**src/rtl/ssegment_scanner_if.sv**
```systemverilog
// Value/strobe inputs and multiplexed digit outputs of the seven-segment scanner.
interface ssegment_scanner_if #(
    parameter int unsigned DIGITS = 4
);
    logic [4*DIGITS-1:0] value;
    logic                load;
    logic                blank_lz;
    logic [3:0]          digit_val;
    logic                digit_en;
    logic [DIGITS-1:0]   anodes;
    logic                frame_start;

    modport master (
        output value, load, blank_lz,
        input  digit_val, digit_en, anodes, frame_start
    );

    modport slave (
        input  value, load, blank_lz,
        output digit_val, digit_en, anodes, frame_start
    );
endinterface

```
**src/rtl/ssegment_scanner.sv**
```systemverilog
// Time-multiplexed seven-segment digit scanner with tear-free (frame-aligned) value
// updates and optional leading-zero blanking. All outputs are registered.
module ssegment_scanner #(
    parameter int unsigned DIGITS        = 4,
    parameter int unsigned REFRESH_DIV   = 50000,
    parameter bit          AN_ACTIVE_LOW = 1'b1
) (
    input  logic              clk,
    input  logic              rst_n,
    ssegment_scanner_if.slave bus
);
    localparam int unsigned VAL_W = 4 * DIGITS;
    localparam int unsigned IDX_W = $clog2(DIGITS);
    localparam int unsigned CNT_W = (REFRESH_DIV > 1) ? $clog2(REFRESH_DIV) : 1;

    localparam logic [CNT_W-1:0]  CNT_LAST = CNT_W'(REFRESH_DIV - 1);
    localparam logic [IDX_W-1:0]  IDX_LAST = IDX_W'(DIGITS - 1);
    localparam logic [DIGITS-1:0] AN_IDLE  = {DIGITS{AN_ACTIVE_LOW}};

    typedef enum logic [0:0] {
        ST_IDLE,
        ST_SCAN
    } state_t;

    state_t            state,         state_n;
    logic [CNT_W-1:0]  cnt,           cnt_n;
    logic [IDX_W-1:0]  idx,           idx_n;
    logic [VAL_W-1:0]  shadow,        shadow_n;
    logic [VAL_W-1:0]  disp,          disp_n;
    logic              pending,       pending_n;
    logic [3:0]        digit_val_q,   digit_val_n;
    logic              digit_en_q,    digit_en_n;
    logic [DIGITS-1:0] anodes_q,      anodes_n;
    logic              frame_start_q, frame_start_n;

    logic              boundary;
    logic              lz;
    logic [DIGITS-1:0] lead_zero;

    // State and output registers
    always_ff @(posedge clk or negedge rst_n) begin
        if (!rst_n) begin
            state         <= ST_IDLE;
            cnt           <= '0;
            idx           <= '0;
            shadow        <= '0;
            disp          <= '0;
            pending       <= 1'b0;
            digit_val_q   <= 4'h0;
            digit_en_q    <= 1'b0;
            anodes_q      <= AN_IDLE;
            frame_start_q <= 1'b0;
        end else begin
            state         <= state_n;
            cnt           <= cnt_n;
            idx           <= idx_n;
            shadow        <= shadow_n;
            disp          <= disp_n;
            pending       <= pending_n;
            digit_val_q   <= digit_val_n;
            digit_en_q    <= digit_en_n;
            anodes_q      <= anodes_n;
            frame_start_q <= frame_start_n;
        end
    end

    // Next-state: scan sequencing, frame-aligned display update, next outputs
    always_comb begin
        state_n       = state;
        cnt_n         = cnt;
        idx_n         = idx;
        shadow_n      = shadow;
        disp_n        = disp;
        pending_n     = pending;
        boundary      = 1'b0;
        lz            = 1'b1;
        lead_zero     = '0;
        digit_val_n   = 4'h0;
        digit_en_n    = 1'b1;
        anodes_n      = AN_IDLE;
        frame_start_n = 1'b0;

        case (state)
            ST_IDLE: begin
                state_n  = ST_SCAN;
                cnt_n    = '0;
                idx_n    = '0;
                boundary = 1'b1;
            end
            ST_SCAN: begin
                if (cnt == CNT_LAST) begin
                    cnt_n = '0;
                    if (idx == IDX_LAST) begin
                        idx_n    = '0;
                        boundary = 1'b1;
                    end else begin
                        idx_n = idx + IDX_W'(1);
                    end
                end else begin
                    cnt_n = cnt + CNT_W'(1);
                end
            end
            default: state_n = ST_IDLE;
        endcase

        if (bus.load) begin
            shadow_n  = bus.value;
            pending_n = 1'b1;
        end

        // A load on the boundary edge itself wins over the older shadow copy
        if (boundary) begin
            if (bus.load) begin
                disp_n    = bus.value;
                pending_n = 1'b0;
            end else if (pending) begin
                disp_n    = shadow;
                pending_n = 1'b0;
            end
        end

        // lead_zero[i]: nibbles i..DIGITS-1 of the next display value are all zero
        for (int i = int'(DIGITS) - 1; i >= 0; i--) begin
            if (disp_n[4*i +: 4] != 4'h0) begin
                lz = 1'b0;
            end
            lead_zero[i] = lz;
        end

        for (int i = 0; i < int'(DIGITS); i++) begin
            if (idx_n == IDX_W'(i)) begin
                digit_val_n = disp_n[4*i +: 4];
                anodes_n[i] = ~AN_ACTIVE_LOW;
                digit_en_n  = !(bus.blank_lz && (i != 0) && lead_zero[i]);
            end
        end

        frame_start_n = boundary;
    end

    assign bus.digit_val   = digit_val_q;
    assign bus.digit_en    = digit_en_q;
    assign bus.anodes      = anodes_q;
    assign bus.frame_start = frame_start_q;

endmodule

```
**src/flat_wrapper.sv**
```systemverilog
// flat-port wrapper written by rule: the top's interface ports become plain ports
module ssegment_scanner_flat 
#(
    parameter int unsigned DIGITS        = 4,
    parameter int unsigned REFRESH_DIV   = 50000,
    parameter bit          AN_ACTIVE_LOW = 1'b1
)
  (clk, rst_n, bus_value, bus_load, bus_blank_lz, bus_digit_val, bus_digit_en, bus_anodes, bus_frame_start);
  ssegment_scanner_if #(.DIGITS(DIGITS)) bus_i ();
  input  logic clk;
  input  logic rst_n;
  input wire logic [$bits(bus_i.value)-1:0] bus_value;
  input wire logic [$bits(bus_i.load)-1:0] bus_load;
  input wire logic [$bits(bus_i.blank_lz)-1:0] bus_blank_lz;
  output wire logic [$bits(bus_i.digit_val)-1:0] bus_digit_val;
  output wire logic [$bits(bus_i.digit_en)-1:0] bus_digit_en;
  output wire logic [$bits(bus_i.anodes)-1:0] bus_anodes;
  output wire logic [$bits(bus_i.frame_start)-1:0] bus_frame_start;
  assign bus_i.value = bus_value;
  assign bus_i.load = bus_load;
  assign bus_i.blank_lz = bus_blank_lz;
  assign bus_digit_val = bus_i.digit_val;
  assign bus_digit_en = bus_i.digit_en;
  assign bus_anodes = bus_i.anodes;
  assign bus_frame_start = bus_i.frame_start;
  ssegment_scanner #(.DIGITS(DIGITS), .REFRESH_DIV(REFRESH_DIV), .AN_ACTIVE_LOW(AN_ACTIVE_LOW)) u_core (.clk(clk), .rst_n(rst_n), .bus(bus_i));
endmodule
```
**config.mk**
```make
export PLATFORM = asap7
export DESIGN_NAME = ssegment_scanner_flat
export DESIGN_NICKNAME = d
export VERILOG_FILES = /design/src/rtl/ssegment_scanner_if.sv /design/src/rtl/ssegment_scanner.sv /design/src/flat_wrapper.sv
export SDC_FILE = /design/constraint.sdc
export NUM_CORES = 1
export LEC_CHECK = 0
export BUFFER_PORTS_ARGS = -buffer_cell BUFx2_ASAP7_75t_R
export CAP_MARGIN = 5
export CORE_ASPECT_RATIO = 2
export CORE_MARGIN = 1.5
export CORE_UTILIZATION = 54
export CORNER = TC
export CTS_CLUSTER_DIAMETER = 50
export DETAILED_ROUTE_END_ITERATION = 6
export GPL_ROUTABILITY_DRIVEN = 0
export PLACE_DENSITY = 0.88
export SETUP_SLACK_MARGIN = 15.0
export SLEW_MARGIN = 20
export SYNTH_ARGS = -nofsm -noshare
export SYNTH_HDL_FRONTEND = slang
export SYNTH_SLANG_ARGS = --single-unit
```
**constraint.sdc**
```tcl
# times in ps, capacitances in fF
create_clock -name clk -period 380 [get_ports clk]
set_input_delay 57 -clock clk [delete_from_list [all_inputs] [get_ports clk]]
set_output_delay 57 -clock clk [all_outputs]
set_load 0.5 [all_outputs]
```
==> results.cfg, run 1 <==
[power]
p_total_mw = 0.3966
leakagePower_nw = 44.26
peakVddDrop_v = 0.001800
power_density_mw_per_mm2 = 6489

[cts]
clk_pin_slew_ps = 19
worstSkewPairLatency_ps = 62
cts_tree = built
h-tree-depth = 3
cts_buffers = 9
cts_root_buffer = BUFx4
ctsHoldBuffers = 0
cts.sinks = 62
clk_path_buf_depth = 2

[route]
postRouteAntennaNets = 0
dr.first_iter.drc_count = 54
totalWireLength_um = 973
drt_pre_antenna_iters = 4
vias = 3453
vias_per_cell = 6.278
remaining_drc_errors = 0
routedWlPerCell_um = 1.769

[timing]
relSlewSlack_pct = 52.87
hold_ws_ps = 13.55
tightest_slew_ps = 150.8
finalSetupViolCount = 2
tns_ps = -4.346
fin_crit_sh_pct = 101.1
rsz0062_at_grt = yes
timing.fmax_mhz = 2602
hold_violations = 0
slew_violations = 0
clock_skew_ps = 4.298
timing.final.crit_period_ps = 384.3
timing.final.ws_setup_ps = -4.251

[global_routing]
grt_overflow = 0
grt_pass1_wl_mm = 1.569
grt_max_degree = 34
grtUsageTotal_pct = 7.637
grt_pass1_vias = 3329

[logic_synthesis]
ys_async_sr_fraction_pct = 100.0
synthCells = 328
synth_cell_type_count = 32
ys_warn_count = 1
synth-seq-area-share_pct = 47.71
synth_top_area_share_pct = 47.71
synth_top_cell_by_area = DFFASRHQNx1
synth_seq_cells = 62
avgSynthCellArea_um2 = 0.1502
synth_top_cells_by_count = DFFASRHQNx1, INVx1, NAND2x1, OR2x2, BUFx2
synth_area_um2 = 49.27
synth_top_flop_cell = DFFASRHQNx1
synth_most_common_cell = DFFASRHQNx1
ys_top_cells_by_area = DFFASRHQNx1, NAND2x1, OAI21x1

[run_status]
failed_checks = negative setup slack
status = finished, violations left

[floorplan]
initial_core_util_pct = 55.61
rows = 49
die_area_um2 = 161.0
core_um2 = 88.59
die_h_um = 16.51
ioPinCount = 30
die_x_um = 9.753

[critical_path]
worstPathArrival_ps = 439
start_kind = flop
worst_setup_path_end_kind = flop
crit_required_ps = 435
rrSetupSlack_ps = -4
worstSetupPathType = flop to flop
crit_path_max_fanout = 5

[cells_and_area]
drive_above_1_share_pct = 35.62
finalNetCount = 470
final_core_util_pct = 68.99
nFillCells = 430
diodes = 0
syn_to_final_growth_pct = 24.06

[min_path]
hold_path_class = primary input to asynchronous set/reset pin

[placement]
io_buffers = 29
dp_hpwl_um = 734

[flow_run]
maxCapViolCount = 0
## per-layer routing
| layer | vias to the layer above | share of wire, % | wire length [um] | global-route usage, % |
|---|---|---|---|---|
| M3 | 188 | 60 | 586 | 18.70 |
| M2 | 1914 | 28 | 276 | 12.84 |
| M4 | 41 | 6.8 | 66 | 2.269 |
| M5 | 0 | 4.5 | 44 | 2.852 |
| M1 | 1310 | - | - | - |
| M7 | - | 0 | 0 | 0 |
| M6 | 0 | 0 | 0 | 0 |
## layout by cell type (no fill, tap or decap), drive strengths merged
master,instances
OA211,11
AO211,1
AO31,6
DFFASRHQN,62
BUF,83
AOI211,1
AOI21,2
TIEHI,63
OA21,16
OR2,21
AND3,13
NOR3,1
INV,38
NOR2,8
AO32,6
NAND2,27
NAND3,9
AND4,2
OR3,12
XNOR2,2
AND2,11
OR4,14
XOR2,3
AND5,2
OAI21,17
AO21,11
OR5,9
AO221,1
## worst max-delay path, cell delays in order (launching register included)
cell and delay [ps]:
DFFASRHQNx1 62, OR4x1 45, OR5x1 53, OR4x1 48, AND2x4 30, INVx6 13
AO32x1 27, AOI211x1 19, OR4x1 44, OR4x1 34
## where the power goes
group / internal, mW / switching [mW] / total, mW
Sequential: 0.160 / 0.00923 / 0.170
Combinational: 0.0380 / 0.0431 / 0.0812
Clock: 0.0818 / 0.0641 / 0.146
## state kept, by name, indices dropped and copies added (netlist names)
signal and flops:
u_core.disp 16, u_core.idx 2, u_core.state 1, u_core.bus.digit_en 1, u_core.pending 1, u_core.bus.frame_start 1, u_core.shadow 16, u_core.cnt 16
u_core.bus.anodes 4, u_core.bus.digit_val 4
## repair_timing
item,in CTS,in global routing
pin swaps,11,10
gates resized for setup,11,5
setup endpoints to repair,6,9
setup buffers,10,8
gates cloned,2,0
hold endpoints to repair,0,0
## stage by stage
stage	cells	instance area, um2	setup slack [ps]
after floorplan	390	52.04	-32.58
after global placement	523	57.71	3.067
after detailed placement	523	57.71	-5.728
after CTS	547	60.73	-7.664
after global routing	550	61.12	-9.520
final	550	61.12	-4.251
## logic make-up after synthesis
family,Yosys count,share of synthesized area [%]
flops,62,47.71
simple gates,129,25.63
other cells,1,0.08878
compound gates,72,17.76
buf+inv,59,7.191
xor+xnor,5,1.628
## worst paths after layout
path                                                    from                            end  cells past startpoint
min in group clk                               bus_value[13]  u_core.shadow[13]$_DFFE_PN0P_                      2
worst max-delay path                 u_core.cnt[1]$_DFF_PN0_  u_core.bus.digit_en$_DFF_PN0_                      9
max in group asynchronous                              rst_n      u_core.disp[11]$_DFF_PN0_                      2
worst min register to register  u_core.shadow[3]$_DFFE_PN0P_   u_core.shadow[3]$_DFFE_PN0P_                      1
worst max register to register       u_core.cnt[1]$_DFF_PN0_  u_core.bus.digit_en$_DFF_PN0_                      9
worst min-delay path                                   rst_n      u_core.disp[15]$_DFF_PN0_                      1
## final cells by class
class	count	area [um2]	share of cell area, %
tie	63	2.756	4.509
clock buffer	13	1.677	2.743
tap	98	2.858	4.676
timing repair buffer	70	6.153	10.07
sequential	62	23.50	38.45
multi-input combinational	206	22.37	36.59
inverter	37	1.720	2.815
timing repair inverter	1	0.08748	0.1431
(Power assumes the default switching activity.)
==> run 2: changes to the inputs <==
PLACE_DENSITY = 0.81   (was 0.88)
==> run 2 against run 1 <==
The run now ends clean. First-iteration DRC count up 35%. Sequential share of layout area about the same. Fmax up 3.6%. Die area unchanged. Final cell count up 1.1%. Hold slack worse by 3.1 ps. Non-clock buffer count up 5. Core utilization down 0.082 points. Clock power about the same. Combinational power up 3.4%. Via count down 0.70%. Critical path type unchanged.
==> results.cfg, run 2 (same netlist as run 1, synthesis figures left out) <==
[cts]
clk_pin_slew_ps = 20
cts.sinks = 62
cts_tree = built
cts_buffers = 9
h-tree-depth = 3
worstSkewPairLatency_ps = 63
ctsHoldBuffers = 0
clk_path_buf_depth = 2
cts_root_buffer = BUFx4

[floorplan]
initial_core_util_pct = 55.61
core_um2 = 88.59
rows = 49
die_h_um = 16.51
die_area_um2 = 161.0
ioPinCount = 30
die_x_um = 9.753

[route]
postRouteAntennaNets = 0
wl_m2_um = 282
dr.first_iter.drc_count = 73
totalWireLength_um = 951
drt_pre_antenna_iters = 4
vias_per_cell = 6.167
remaining_drc_errors = 0
routedWlPerCell_um = 1.710
m4_wirelength_um = 52
vias = 3429
m3_length_um = 574

[cells_and_area]
finalNonFillerCells = 556
largestRegisters = u_core.cnt x16, u_core.disp x16, u_core.shadow x16
final_common_cell = TIEHIx1
finalNetCount = 474
nFillCells = 463
diodes = 0
syn_to_final_growth_pct = 23.91
drive_above_1_share_pct = 35.81
most-common-layout-cells = TIEHIx1, DFFASRHQNx1, BUFx3
final_core_util_pct = 68.91

[flow_run]
maxCapViolCount = 0

[run_status]
status = complete, no violations

[critical_path]
crit_path_max_fanout = 13
cp_cell_sequence = OR4x1 > OR5x1 > OR4x1 > AND2x4 > INVx6 > NAND3x1 > OA211x2 > OR4x1 > OR4x1
crit_start = u_core.cnt[2]$_DFF_PN0_
rrSetupSlack_ps = 9
worst_setup_path_end_kind = flop
r2r_end = u_core.bus.digit_en$_DFF_PN0_
crit_cells = 9
cpLargestDelayFamily = simple AND/OR/NAND/NOR gates
crit_top_cell = OR4x1
ff2ff_path_depth = 9
cp_slowest_stage_delay_ps = 64
worstSetupPathType = flop to flop
endpoint = u_core.bus.digit_en$_DFF_PN0_
start_kind = flop
crit-reg2reg-launch = u_core.cnt[2]$_DFF_PN0_
crit_required_ps = 436
path_buf_inv = 1
worstPathArrival_ps = 426
cp_slowest_cell = DFFASRHQNx1

[timing]
rsz0062_at_grt = yes
slew_violations = 0
timing.fmax_mhz = 2696
finalSetupViolCount = 0
fin_crit_sh_pct = 97.59
relSlewSlack_pct = 59.70
clock_skew_ps = 4.332
tightest_slew_ps = 129.0
timing.final.crit_period_ps = 370.9
hold_violations = 0
timing.final.ws_setup_ps = 9.141

[global_routing]
grt_pass1_vias = 3251
grtUsageTotal_pct = 7.445
grt_max_degree = 28
grt_pass1_wl_mm = 1.520
grt_overflow = 0

[placement]
dp_cells = 530
io_buffers = 29
place_ws_ps = 3.786
dp_hpwl_um = 742.2

[power]
leakagePower_nw = 43.40
peakVddDrop_v = 0.002145
power_density_mw_per_mm2 = 6544

[min_path]
hold_path_class = primary input to asynchronous set/reset pin
## run 2: cell types whose count changed in the layout (fill, tap and decap cells not counted)
cell,previous run,this run
AO21x2,1,0
INVx2,0,1
NAND2x2,3,1
AO21x1,10,11
NAND2x1,24,26
BUFx6f,8,2
BUFx8,2,1
BUFx3,32,44
## run 2: repair_timing
action	in CTS	in global routing
setup buffers	5	6
pin swaps	4	1
gates resized for setup	4	0
endpoints found under the setup margin	5	6
## run 2: routing by layer
metal	part of all wire (%)	vias up	global-route usage [%]
M5	4.3	0	3.319
M1	-	1320	-
M2	30	1925	12.43
M6	0	0	0
M4	5.5	34	1.628
M7	0	-	0
M3	60	150	18.36
## run 2: final cells by class
| type | count | area (um2) | share of cell area, % |
|---|---|---|---|
| sequential | 62 | 23.50 | 38.50 |
| multi-input combinational | 206 | 22.23 | 36.42 |
| timing repair buffer | 75 | 6.255 | 10.25 |
| tap | 98 | 2.858 | 4.681 |
| tie | 63 | 2.756 | 4.514 |
| inverter | 37 | 1.706 | 2.794 |
| clock buffer | 13 | 1.575 | 2.579 |
| clock inverter | 2 | 0.1604 | 0.2627 |
## run 2: stage by stage
| stage | hold slack (ps) | total power, mW | setup TNS [ps] | area (um2) |
|---|---|---|---|---|
| after floorplan | 30.33 | 0.2362 | -125.7 | 52.04 |
| after global placement | 53.75 | 0.2515 | 0 | 58.20 |
| after detailed placement | 54.40 | 0.2523 | 0 | 58.20 |
| after CTS | 11.85 | 0.3981 | 0 | 60.52 |
| after global routing | 10.34 | 0.4121 | 0 | 61.05 |
| final | 10.50 | 0.3995 | 0 | 61.05 |
## run 2: how the worst min path moves through the flow
| stage | slack (ps) | startpoint | depth (start not counted) | endpoint |
|---|---|---|---|---|
| floorplan | 30 | rst_n | 0 | u_core.bus.anodes[0]$_DFF_PN1_ |
| global placement | 54 | u_core.shadow[1]$_DFFE_PN0P_ | 1 | u_core.shadow[1]$_DFFE_PN0P_ |
| detailed placement | 54 | u_core.shadow[4]$_DFFE_PN0P_ | 1 | u_core.shadow[4]$_DFFE_PN0P_ |
| CTS | 12 | rst_n | 1 | u_core.shadow[14]$_DFFE_PN0P_ |
| global route | 10 | rst_n | 1 | u_core.shadow[14]$_DFFE_PN0P_ |
| finish | 11 | rst_n | 1 | u_core.shadow[14]$_DFFE_PN0P_ |
## run 2: report_power, final
part / switching [mW] / total, mW / internal, mW / leakage [nW]
clock network: 0.0683 / 0.146 / 0.0779 / 2.17
registers: 0.00906 / 0.169 / 0.160 / 10.4
logic: 0.0439 / 0.0840 / 0.0401 / 30.8
==> run 3: changes to the inputs <==
--- a/config.mk
+++ b/config.mk
@@ -7,2 +7,3 @@
 export LEC_CHECK = 0
+export ABC_AREA = 1
 export BUFFER_PORTS_ARGS = -buffer_cell BUFx2_ASAP7_75t_R
--- a/constraint.sdc
+++ b/constraint.sdc
@@ -4,2 +4,2 @@
 set_output_delay 57 -clock clk [all_outputs]
-set_load 0.5 [all_outputs]
+set_load 5 [all_outputs]
==> run 3 against run 2 <==
Design area shrank 2.6%. Sequential power is essentially flat. Die area grew 0.36%. Clock skew shrank 0.18 ps. Core utilization shrank 2.3 points. Final cell count grew 1.4%. Critical path type unchanged. Critical endpoint is now u_core.bus.digit_val[3]$_DFF_PN0_. Highest routed layer unchanged.
==> results.cfg, run 3 <==
[floorplan]
ioPinCount = 30
core_um2 = 89.30
rows = 49
die_h_um = 16.54
die_area_um2 = 161.6
initial_core_util_pct = 55.43
die_x_um = 9.769

[cts]
cts.sinks = 62
cts_root_buffer = BUFx4
h-tree-depth = 3
worstSkewPairLatency_ps = 62
cts_buffers = 9
clk_path_buf_depth = 2
cts_resized = 0
cts_setup_buffers = 0
ctsHoldBuffers = 0
clk_pin_slew_ps = 21
cts_tree = built

[logic_synthesis]
synth_top_cell_by_area = DFFASRHQNx1
synth_cell_type_count = 23
synth-seq-area-share_pct = 47.48
synth_seq_cells = 62
synthCells = 357
synthAdderAreaFrac_pct = 0
ys_warn_count = 1
synth_comb_area_leader = simple AND/OR/NAND/NOR gates
ys_top_cells_by_area = DFFASRHQNx1, NOR2x1, NAND2x1
ys_async_sr_fraction_pct = 100.0
synthSimpleGateAreaFrac_pct = 27.22
yosys.area_share.xor_xnor_pct = 0
synth_area_um2 = 49.50
synth_compound_area_share_pct = 18.00
avgSynthCellArea_um2 = 0.1387
synth_top_area_share_pct = 47.48
synth_top_flop_cell = DFFASRHQNx1
synth_top_cells_by_count = DFFASRHQNx1, INVx1, NOR2x1, NAND2x1, AO21x1

[power]
leakagePower_nw = 37.66
peakVddDrop_v = 0.001948
power_density_mw_per_mm2 = 6888

[critical_path]
crit_path_max_fanout = 6
worstPathArrival_ps = 398
crit-reg2reg-launch = u_core.cnt[0]$_DFF_PN0_
ff2ff_path_depth = 10
worstSetupPathType = flop to flop
crit_required_ps = 422
worst_setup_path_end_kind = flop
r2r_end = u_core.bus.digit_val[3]$_DFF_PN0_
start_kind = flop
rrSetupSlack_ps = 24

[cells_and_area]
most-common-layout-cells = TIEHIx1, INVx1, DFFASRHQNx1
final_core_util_pct = 66.60
drive_above_1_share_pct = 21.46
nFillCells = 482
final_common_cell = TIEHIx1
diodes = 0
syn_to_final_growth_pct = 20.15
finalNetCount = 482
largestRegisters = u_core.cnt x16, u_core.disp x16, u_core.shadow x16

[timing]
clock_skew_ps = 4.149
tns_ps = 0
fin_crit_sh_pct = 93.64
hold_violations = 0
timing.fmax_mhz = 2810
hold_ws_ps = 14.18
tightest_slew_ps = 165.7
rsz0062_at_grt = no
relSlewSlack_pct = 48.23
finalSetupViolCount = 0
slew_violations = 0
timing.final.crit_period_ps = 355.8

[flow_run]
maxCapViolCount = 0

[route]
totalWireLength_um = 882
routedWlPerCell_um = 1.564
postRouteAntennaNets = 0
vias_per_cell = 5.638
dr.first_iter.drc_count = 37
remaining_drc_errors = 0
drt_pre_antenna_iters = 2
vias = 3180

[placement]
io_buffers = 29
dp_hpwl_um = 699.2

[global_routing]
grt_max_degree = 33
grtUsageTotal_pct = 7.001
grt_overflow = 0
grt_pass1_wl_mm = 1.459
grt_pass1_vias = 3089

[run_status]
status = complete, no violations

[min_path]
hold_path_class = primary input to asynchronous set/reset pin
[run 3: cell types whose count changed in the layout (fill, tap and decap cells not counted), sizes merged, moves of 10 or more]
cell,change
OAI22,+10
OR4,-13
AOI21,+18
OR2,-20
NOR2,+42
OR3,-11
AND2,+16
OA211,-11
AO21,+18
BUF,-34
INV,+28
[run 3: worst max path at each step]
stage / startpoint / slack [ps] / cells after the start / endpoint
global route: u_core.cnt[0]$_DFF_PN0_ / 16 / 11 / u_core.bus.digit_en$_DFF_PN0_
finish: u_core.cnt[0]$_DFF_PN0_ / 24 / 10 / u_core.bus.digit_val[3]$_DFF_PN0_
detailed placement: u_core.cnt[0]$_DFF_PN0_ / 27 / 10 / u_core.bus.digit_val[3]$_DFF_PN0_
CTS: u_core.cnt[0]$_DFF_PN0_ / 28 / 9 / u_core.bus.digit_val[0]$_DFF_PN0_
floorplan: u_core.cnt[0]$_DFF_PN0_ / 43 / 11 / u_core.bus.digit_en$_DFF_PN0_
global placement: u_core.cnt[0]$_DFF_PN0_ / 31 / 10 / u_core.bus.digit_val[3]$_DFF_PN0_
[run 3: cells by family (layout without fill, tap and decap cells)]
group | count (synthesis) | in the layout
AOI/OAI and AO/OA | 81 | 81
buffers and inverters | 74 | 121
DFF | 62 | 62
other | 1 | 63
and+or+nand+nor | 139 | 139
[run 3: per-stage QoR]
| stage | instance area (um2) | power (mW) | setup WS (ps) | cells |
|---|---|---|---|---|
| finish | 59.47 | 0.4097 | 24.18 | 564 |
| global route | 59.47 | 0.4247 | 15.66 | 564 |
| CTS | 59.47 | 0.4105 | 28.04 | 564 |
| detailed placement | 57.72 | 0.2645 | 27.44 | 549 |
| global placement | 57.72 | 0.2632 | 30.62 | 549 |
| floorplan | 52.21 | 0.2454 | 43.16 | 419 |
[run 3: area by class of cell]
| type | count | area (um2) | share of cell area (%) |
|---|---|---|---|
| multi-input combinational | 220 | 22.38 | 37.63 |
| timing repair buffer | 41 | 3.339 | 5.614 |
| clock inverter | 2 | 0.1458 | 0.2452 |
| clock buffer | 13 | 1.604 | 2.697 |
| sequential | 62 | 23.50 | 39.52 |
| tie | 63 | 2.756 | 4.633 |
| tap | 98 | 2.858 | 4.805 |
| inverter | 65 | 2.887 | 4.854 |
[run 3: per-layer routing]
layer	GRT usage [%]	vias to the layer above	routed length, um
M7	0	-	0
M3	16.67	116	530
M4	2.162	27	44
M2	12.51	1771	278
M1	-	1266	-
M6	0	0	0
M5	2.304	0	29
[run 3: critical path: stages (launching register included)]
cell	delay (ps)
DFFASRHQNx1	78
NOR2x2	21
NAND2x2	24
NOR2x1	23
NAND2x1	26
NOR2x1	19
INVx1	19
NAND2x1	28
NOR2x1	45
NAND2x1	25
NAND3x1	24
[run 3: power breakdown]
| group | leakage (nW) | switching, mW | internal, mW | total [mW] |
|---|---|---|---|---|
| clock | 2.22 | 0.0685 | 0.0799 | 0.148 |
| sequential | 10.4 | 0.0101 | 0.162 | 0.172 |
| combinational | 25.1 | 0.0564 | 0.0329 | 0.0893 |
